[config.mk]
export PLATFORM = ihp-sg13g2
export DESIGN_NAME = clk16dly_code_ramp
export DESIGN_NICKNAME = d
export VERILOG_FILES = /design/src/rtl/clk16dly_code_ramp.sv
export SDC_FILE = /design/constraint.sdc
export NUM_CORES = 1
export LEC_CHECK = 0
export ABC_AREA = 1
export ABC_CLOCK_PERIOD_IN_PS = 1320
export CAP_MARGIN = 20
export CORE_MARGIN = 35
export CORE_UTILIZATION = 40
export DETAILED_ROUTE_END_ITERATION = 8
export DONT_BUFFER_PORTS = 1
export GPL_TIMING_DRIVEN = 0
export RECOVER_POWER = 50
export SLEW_MARGIN = 20
export SYNTH_ARGS = -nofsm -noshare
export SYNTH_HDL_FRONTEND = slang
export SYNTH_SLANG_ARGS = --single-unit
[constraint.sdc]
create_clock -name clk -period 1.32 [get_ports clk]
set_clock_uncertainty 0.2 [all_clocks]
set_input_delay 0.132 -clock clk [delete_from_list [all_inputs] [get_ports clk]]
set_output_delay 0.132 -clock clk [all_outputs]
set_load 0.02 [all_outputs]
[src/rtl/clk16dly_code_ramp.sv]
// Thermometer select controller for the 16-step clock delay cell: ramps one tap per settle window.
// Define CLK16DLY_FAST_LOAD_EN to add fast_load, which jumps straight to the target in a single step.
module clk16dly_code_ramp #(
  parameter int unsigned SETTLE_CYC = 4,
  parameter int unsigned RST_CODE   = 0
) (
  input  logic        clk,
  input  logic        rst_b,
  input  logic        tgt_valid,
  input  logic [3:0]  tgt_code,
`ifdef CLK16DLY_FAST_LOAD_EN
  input  logic        fast_load,
`endif
  output logic        tgt_ready,
  output logic [14:0] rsel,
  output logic [3:0]  cur_code,
  output logic        busy,
  output logic        done
);

  localparam logic [3:0] RST_C       = 4'(RST_CODE);
  localparam logic [7:0] SETTLE_LOAD = 8'(SETTLE_CYC - 1);

  typedef enum logic [1:0] {IDLE, STEP, SETTLE} state_t;

  state_t     state;
  logic [3:0] tgt;
  logic [7:0] cnt;
  logic       fast;
  logic [3:0] step_code;

  function automatic logic [14:0] thermo(input logic [3:0] code);
    logic [14:0] t;
    for (int i = 0; i < 15; i++) t[i] = (code > 4'(i));
    return t;
  endfunction

  // The target bounds the ramp, so +/-1 can never wrap past 0 or 15.
  always_comb begin
    step_code = cur_code;
    if (fast)                 step_code = tgt;
    else if (tgt > cur_code)  step_code = cur_code + 4'd1;
    else if (tgt < cur_code)  step_code = cur_code - 4'd1;
  end

  always_ff @(posedge clk) begin
    if (!rst_b) begin
      state    <= IDLE;
      cur_code <= RST_C;
      rsel     <= thermo(RST_C);
      tgt      <= RST_C;
      cnt      <= 8'd0;
      fast     <= 1'b0;
      done     <= 1'b0;
    end else begin
      done <= 1'b0;
      case (state)
        IDLE: begin
          if (tgt_valid) begin
            tgt <= tgt_code;
`ifdef CLK16DLY_FAST_LOAD_EN
            fast <= fast_load;
`else
            fast <= 1'b0;
`endif
            if (tgt_code == cur_code) done  <= 1'b1;
            else                      state <= STEP;
          end
        end
        STEP: begin
          cur_code <= step_code;
          rsel     <= thermo(step_code);
          cnt      <= SETTLE_LOAD;
          state    <= SETTLE;
        end
        SETTLE: begin
          if (cnt != 8'd0) begin
            cnt <= cnt - 8'd1;
          end else if (cur_code != tgt) begin
            state <= STEP;
          end else begin
            state <= IDLE;
            done  <= 1'b1;
          end
        end
        default: state <= IDLE;
      endcase
    end
  end

  assign tgt_ready = (state == IDLE);
  assign busy      = (state != IDLE);

endmodule

Word level (Yosys, flattened, before mapping)
Cells that the tools add are included.
Widths: inputs -> output; s select.

word-level totals
  bits in registers = 34
  output and inout port bits = 22
  input bits = 7
  word-level logic and storage cells = 55

operators by class
  muxes and demuxes = 14
  $lt $le $gt $ge = 17
  reductions and logical operators = 7
  add/sub/neg operators = 3
  equality and inequality tests = 8

operators by type and width
  kind                 count
  $gt 4x4->1 const B   7
  $gt 4x3->1 const B   4
  $pmux 8 s2           1
  $gt 4x1->1 const B   2
  $gt 4x2->1 const B   2
  $mux 4               2
  $mux 8               1
  $ne 2x2->1 const B   4
  $reduce_bool 8->1    1
  $sub 8x1->8 const B  1
  $mux 2               3
  $pmux 2 s3           1
  $mux 1               5
  $add 4x1->4 const B  1
  $eq 4x4->1           1
  $gt 4x4->1           1
  $lt 4x4->1           1
  $ne 4x4->1           1
  $reduce_and 2->1     2
  $reduce_bool 2->1    2
  $sub 4x1->4 const B  1
  $reduce_and 3->1     1
  $eq 2x1->1 const B   1
  $eq 2x2->1 const B   1
  other kinds (2)      2

Depth between registers and ports, before layout
Gate-level depths: netlist of run 1.

  word-level depth = 4
  gate-level depth with buffers = 15

Worst setup path after synthesis of run 1
OpenSTA, ideal clock, no wires.

  path type = flip-flop to flip-flop
  from = register cur_code[3]
  to = register rsel[10]
  cell stages (with the launch flop) = 14
  data required time = 0.998 ns
  buffers on the path = 2
  clock period less this slack = 1.483 ns
  data arrival time = 1.161 ns
  path slack = -0.163 ns
  cell sequence = dfrbpq_1 > buf_8 > xor2_1 > nor2_2 > nand2_2 > nand4_1 > nand2_1 > nand2_2 > nand2_2 > nand3_1 > buf_4 > nor2_1 > nor2b_1 > nor2_1

on the way
  longest elaborated chain between the ends = 4
  elaborated cells between the ends (all ways) = 7

RTL lines
  element                                           line  source
  start, declared                                   16    output logic [3:0] cur_code,
  start signal, assigned                            71    cur_code <= step_code;
  $sub 4x1->4 / $lt 4x4->1 (equally long branches)  43    else if (tgt < cur_code) step_code = cur_code - 4'd1;
  $mux 4                                            43
  $mux 4 (*)                                        42    else if (tgt > cur_code) step_code = cur_code + 4'd1;
  $gt 4x4->1 (*)                                    34    for (int i = 0; i < 15; i++) t[i] = (code > 4'(i));
  end signal, assigned                              50    rsel <= thermo(RST_C);
  end signal, assigned                              72    rsel <= thermo(step_code);
  end, declared                                     15    output logic [14:0] rsel,

Every way passes the cells marked *; elsewhere a longest branch is shown, timed or not.
A chain may end at the register's enable or synchronous reset.

Final worst setup path of run 1
  from = register cur_code[2]
  to = register rsel[9]

Same word-level chain as after synthesis.

==> out/results.ini, run 1 <==
[outcome]
status = complete, but fails checks
violations = negative setup slack

[clock_network]
numCtsBuffers = 9
htreeDepth = 3
clk_pin_slew_ns = 0.04
cts_root_buf = buf_4
clock_sinks = 33
cts_tree = built
cts_buffer_depth = 2
clk_latency_ns = 0.23

[power_and_ir_drop]
p_comb_frac = 0.299
powerDensity_nw_per_um2 = 663
ir_worst_vdd_v = 0.00509
total_leakage_power_nw = 229
power_mw = 3.05
pwr-share-clk = 0.174
cell_internal_pwr_mw = 2.18
p_switching_uw = 869
seqPwrFrac = 0.526
swShare = 0.285

[logic_synthesis]
ys_ff_latch = 33
synth.cell_area_sq_um = 3380
yosys_warnings = 1
yosys-top-cells-count = nand2_1 (44), dfrbpq_1 (33), a21oi_1 (27), nor2_1 (27), inv_1 (23)
syn_area_per_cell_sq_um = 14.2
yosysTopAreaCell = dfrbpq_1
synthTopCellsByArea = dfrbpq_1 (48%), nand2_1 (9.4%), a21oi_1 (7.2%), nor2_1 (5.8%), o21ai_1 (3.8%)
ys_types = 24
syn_inst = 238
synth_top_area_frac = 0.478
synth.most_common_cell = nand2_1
synth_flop_cell = dfrbpq_1
ys_seq_area_frac = 0.478

[routing]
wl_per_cell_um = 20.9
drc = 0
num_vias = 1804
finalWirelength_um = 7350
firstDrtPassIters = 4
vias_per_cell = 5.13
antenna_left = 0
drt_iter0_markers = 112

[critical_path]
critical_path.max_fanout = 5
end_kind = flop
reg2reg_from = cur_code[2]
r2r_slack_ns = -0.35
crit_end = rsel[9]
crit_start = cur_code[2]
critPathArrivalTime_ns = 1.57
regToRegEndpoint = rsel[9]
cp-start-kind = flop
ff2ff_path_depth = 15
required_ns = 1.22
worstSetupPathType = reg2reg

[sta]
finalCritPeriodShare = 1.27
setup_tns_ns = -6.28
setup-violations-final = 27
timing.hold.ws_ns = 0.00512
drv_fanout = 0
worst_slew_pin_slew_ns = 0.230
worst_slack_ns = -0.350
fin_crit_ns = 1.67
max_freq_mhz = 599
maxSlewHeadroom = 0.908
hold_viol = 0
rsz0062_at_grt = yes
slew_viol_final = 0

[worst_hold_path]
hold_path_depth = 3
hold_class = in2reg

[final_layout]
fin_nets = 354
area_delta_synth_final_pct = 36.0
layout-drive-gt1-share = 0.264
fin_area_sq_um = 4600
n_antenna_cell = 0

[global_routing]
antenna_found_initial = 0
grt.overflow.total = 0
grt_pass1_vias = 1715
grt_pass1_wl_um = 10700
track_usage = 0.0368
grt_max_degree = 9

[floorplanning]
die_w_um = 162
pin_count = 29
die_h_um = 162
placeableCoreArea_sq_um = 7970
tapcell.inserted = 0
start_util = 0.425
num_rows = 23
design.die.area_sq_um = 26200

[place]
numPortBuffers = 0
placed_area_sq_um = 3690
place.gp.congestion = 0.462
place_hpwl_um = 4940

[flow_run]
maxCapViolCount = 0

[layout by cell type, fill, tap and decap left out, drive strengths merged, types with 2 or more instances in the layout]
cell type | Yosys | routed
xor2 | 2 | 2
o21ai | 14 | 14
nand3 | 12 | 12
nand2b | 3 | 3
or2 | 2 | 2
buf | 9 | 76
dfrbpq | 33 | 33
nor2 | 36 | 36
nand2 | 54 | 54
xnor2 | 7 | 7
nor3 | 3 | 3
tiehi | 1 | 33
dlygate4sd3 | 0 | 8
a21oi | 28 | 28
inv | 25 | 32
nor2b | 7 | 7
[per-layer routing]
metal	share of wire	vias to the layer above	routed length, um	GRT usage
Metal5	0	-	0	0
Metal3	0.37	50	2700	0.0532
Metal1	-	977	-	-
Metal2	0.58	777	4290	0.0991
Metal4	0.048	0	350	0
[logic make-up (layout without fill, tap and decap cells)]
logic type             after synthesis  in the layout  synth area share
AND/OR/NAND/NOR                    118            118             0.291
AO/OA/AOI/OAI                       43             43             0.118
buffers and inverters               34            116            0.0724
flip-flops                          33             33             0.478
XOR/XNOR                             9              9            0.0386
other                                1             33           0.00214
[sequential cells by signal, indices dropped and copies added, names as in the netlist]
signal / flops
cur_code: 4
cnt: 8
done: 1
tgt: 4
rsel: 14
state: 2
[layout make-up]
class                   instances  area (sq um)
plain buffers                   9           105
clock buffers                   9           131
clock inverters                 7          38.1
fillers                       474          3370
inverters                      25           143
multi-input cells             170          1680
flip-flops and latches         33          1630
tie cells                      33           240
repair buffers                 66           637
[per-stage QoR]
stage | util | worst slack [ns] | std cells
finish | 0.578 | -0.350 | 352
global route | 0.578 | -0.489 | 352
CTS | 0.543 | -0.284 | 333
detailed placement | 0.462 | -0.413 | 276
global placement | 0.457 | -0.285 | 270
floorplan | - | -0.0982 | 270
[critical path, stage by stage (launching register included)]
cell and delay (ns):
dfrbpq_2 0.22, buf_8 0.09, xor2_1 0.10, nor2_2 0.08, nand2_2 0.07, nand2_2 0.04
nand3_1 0.13, buf_2 0.13, nand2_2 0.04, nand2_2 0.05, nand2_2 0.07, nand2_2 0.09
buf_1 0.10, nand2_2 0.03, nand2_2 0.05, a21oi_2 0.06
[how the worst min path moves through the flow]
stage                    from  endpoint  slack, ns
floorplan              cnt[7]    cnt[7]       0.06
global placement       cnt[7]    cnt[7]       0.07
detailed placement  tgt_valid    tgt[1]       0.07
CTS                     rst_b   rsel[9]      0.001
global route            rst_b   rsel[9]      0.003
finish                  rst_b   rsel[9]      0.005
[power groups by stage]
stage	combinational, mW	sequential [mW]	clock [mW]
4_1_cts	0.775	1.61	0.543
2_1_floorplan	0.479	1.60	0
6_report	0.913	1.61	0.532
3_3_place_gp	0.574	1.63	0
3_5_place_dp	0.589	1.63	0
5_1_grt	1.00	1.62	0.594
[repair_timing]
| item | 4_1_cts | 5_1_grt |
|---|---|---|
| resized for setup | 22 | 29 |
| pin swaps | 28 | 22 |
| hold buffers | 7 | 1 |
| setup endpoints to repair | 27 | 30 |
| gates cloned | 0 | 0 |
| setup buffers | 36 | 21 |
| endpoints found under the hold margin | 8 | 1 |
Power figures use the tool's default switching activity.
==> inputs of run 2 (changes only) <==
--- a/config.mk
+++ b/config.mk
@@ -5,8 +5,7 @@
 export SDC_FILE = /design/constraint.sdc
 export NUM_CORES = 1
 export LEC_CHECK = 0
-export ABC_AREA = 1
-export ABC_CLOCK_PERIOD_IN_PS = 1320
+export ABC_CLOCK_PERIOD_IN_PS = 1900
 export CAP_MARGIN = 20
 export CORE_MARGIN = 35
 export CORE_UTILIZATION = 40
==> constraint.sdc (replaced) <==
create_clock -name clk -period 1.9 [get_ports clk]
set_clock_uncertainty 0.2 [all_clocks]
set_input_delay 0.19 -clock clk [delete_from_list [all_inputs] [get_ports clk]]
set_output_delay 0.19 -clock clk [all_outputs]
set_load 0.02 [all_outputs]
==> run 2 against run 1 <==
Against the previous run: non-clock buffer count fell by 42; worst hold slack worse by 0.0050 ns; clock power is 31% lower; total power down 44%; via count shrank 13%; register-to-register slack better by 0.49 ns; the run now ends clean.
==> out/results.ini, run 2 <==
[outcome]
status = complete, no violations

[final_layout]
regMostFlops = rsel
reg.largest.list = rsel (14), cnt (8)
multi_input_area_sq_um = 1520
seqCellArea_sq_um = 1620
fin_cells = 277
fillers = 473
layout-drive-gt1-share = 0.0578
n_antenna_cell = 0
final_cell_mix = dfrbpq_1 (33), tiehi (33), o21ai_1 (23)
largest_register_ff_count = 14
fin_nets = 279
area_delta_synth_final_pct = 18.7

[routing]
vias_per_cell = 5.70
metal4_length_um = 91
drt_iter0_markers = 84
firstDrtPassIters = 4
antenna_left = 0
drc = 0
num_vias = 1578
wl_per_cell_um = 25.1
dr_wl_metal3_um = 3220
finalWirelength_um = 6960
wl_metal2_um = 3650

[sta]
fin_crit_ns = 1.76
rsz0062_at_grt = no
timing.hold.ws_ns = 0.0000784
finalCritPeriodShare = 0.924
max_freq_mhz = 570
hold_viol = 0
setup-violations-final = 0
setup_tns_ns = 0
slew_viol_final = 0
worst_slew_pin_slew_ns = 0.216
maxSlewHeadroom = 0.914
drv_fanout = 0

[logic_synthesis]
ys_types = 30
synth_flop_cell = dfrbpq_1
synth.most_common_cell = dfrbpq_1
yosys-top-cells-count = dfrbpq_1 (33), o21ai_1 (23), a21oi_1 (21), nand3_1 (12)
synth_top_area_frac = 0.488
yosysTopAreaCell = dfrbpq_1
yosys_warnings = 1
syn_inst = 209
ys_seq_area_frac = 0.488
ys_ff_latch = 33
synth.cell_area_sq_um = 3310
synthTopCellsByArea = dfrbpq_1 (49%), o21ai_1 (6.3%), a21oi_1 (5.7%), xnor2_1 (3.9%), nand3_1 (3.3%)
syn_area_per_cell_sq_um = 15.9

[critical_path]
critical_path.slowest_cell = dfrbpq_1
cp-start-kind = flop
required_ns = 1.78
critPathArrivalTime_ns = 1.64
critical_path.max_fanout = 8
worstPathCellList = buf_1 -> buf_2 -> xnor2_1 -> nand4_1 -> o21ai_1 -> a221oi_1 -> buf_2 -> or2_1 -> a221oi_1
ff2ff_path_depth = 9
cp.depth = 9
critPathBufInv = 3
worstSetupPathType = reg2reg
end_kind = flop
path_delay_family = buffers and inverters
critPathMaxStageDelay_ns = 0.27

[place]
place.gp.congestion = 0.487
place_hpwl_um = 5350
placed_cells = 252
numPortBuffers = 0

[floorplanning]
die_h_um = 161
num_rows = 23
pin_count = 29
placeableCoreArea_sq_um = 7890
design.die.area_sq_um = 25900
die_w_um = 161
start_util = 0.420
tapcell.inserted = 0

[flow_run]
maxCapViolCount = 0

[worst_hold_path]
hold_class = in2reg
hold_path_depth = 3

[clock_network]
htreeDepth = 3
cts_buffer_depth = 2
clock_sinks = 33
clk_pin_slew_ns = 0.04
cts_setup_buffers = 0
numCtsBuffers = 9
cts_tree = built
cts_root_buf = buf_4
clk_latency_ns = 0.23

[power_and_ir_drop]
power_mw = 1.71
ir_worst_vdd_v = 0.00226
powerDensity_nw_per_um2 = 436
total_leakage_power_nw = 260

[global_routing]
grt.overflow.total = 0
track_usage = 0.0379
antenna_found_initial = 0
grt_pass1_wl_um = 10900
grt_max_degree = 9
grt_pass1_vias = 1648

run 2: per-layer routing:
layer / GRT usage / vias to the layer above / share of wire
Metal1: - / 847 / -
Metal2: 0.0920 / 702 / 0.52
Metal3: 0.0625 / 29 / 0.46
Metal4: 0 / 0 / 0.013
Metal5: 0 / - / 0
run 2: path summary, 6_finish.rpt:
kind	endpoint	from	slack, ns
worst max register to register	rsel[10]	cur_code[2]	0.14
worst max-delay path	rsel[10]	cur_code[2]	0.14
worst min register to register	cnt[3]	cnt[3]	0.11
worst min-delay path	done	rst_b	0.00008
run 2: what timing repair did:
action                                  4_1_cts  5_1_grt
endpoints found under the setup margin        0        1
resized for setup                             0        2
hold buffers                                  9        0
endpoints found under the hold margin         5        0
run 2: cell type report:
type                            instances  share of cell area
Clock buffer                            9              0.0332
Tie cell                               33              0.0609
Buffer                                 13              0.0286
Sequential cell                        33               0.411
Inverter                                8              0.0111
Clock inverter                          7             0.00968
Timing Repair Buffer                   20              0.0586
Multi-Input combinational cell        154               0.387
run 2: power by group:
| group | switching [mW] | internal (mW) |
|---|---|---|
| registers | 0.0525 | 1.01 |
| clock network | 0.181 | 0.184 |
| logic | 0.164 | 0.124 |
| total | 0.398 | 1.32 |
run 2: worst reg2reg max path, stage delays in order (launching register included):
cell and delay [ns]:
dfrbpq_1 0.27, buf_1 0.14, buf_2 0.14, xnor2_1 0.12, nand4_1 0.15, o21ai_1 0.07, a221oi_1 0.05, buf_2 0.14
or2_1 0.17, a221oi_1 0.16
run 2: kinds of logic (layout without fill, tap and decap cells):
family	count (synthesis)	in the layout	synth area share
other	1	33	0.00219
flip-flops	33	33	0.488
multiplexers	4	4	0.0219
buffers and inverters	21	57	0.0504
AO/OA/AOI/OAI	52	52	0.150
XOR/XNOR	10	10	0.0438
AND/OR/NAND/NOR	88	88	0.244
run 2: stage by stage:
| stage | setup WS (ns) | instance area, sq um | util |
|---|---|---|---|
| 6_report | 0.145 | 3940 | 0.499 |
| 5_1_grt | 0.0291 | 3940 | 0.499 |
| 4_1_cts | 0.0828 | 3940 | 0.500 |
| 3_5_place_dp | 0.124 | 3630 | 0.460 |
| 3_3_place_gp | 0.267 | 3550 | 0.450 |
| 2_1_floorplan | 0.484 | 3550 | - |
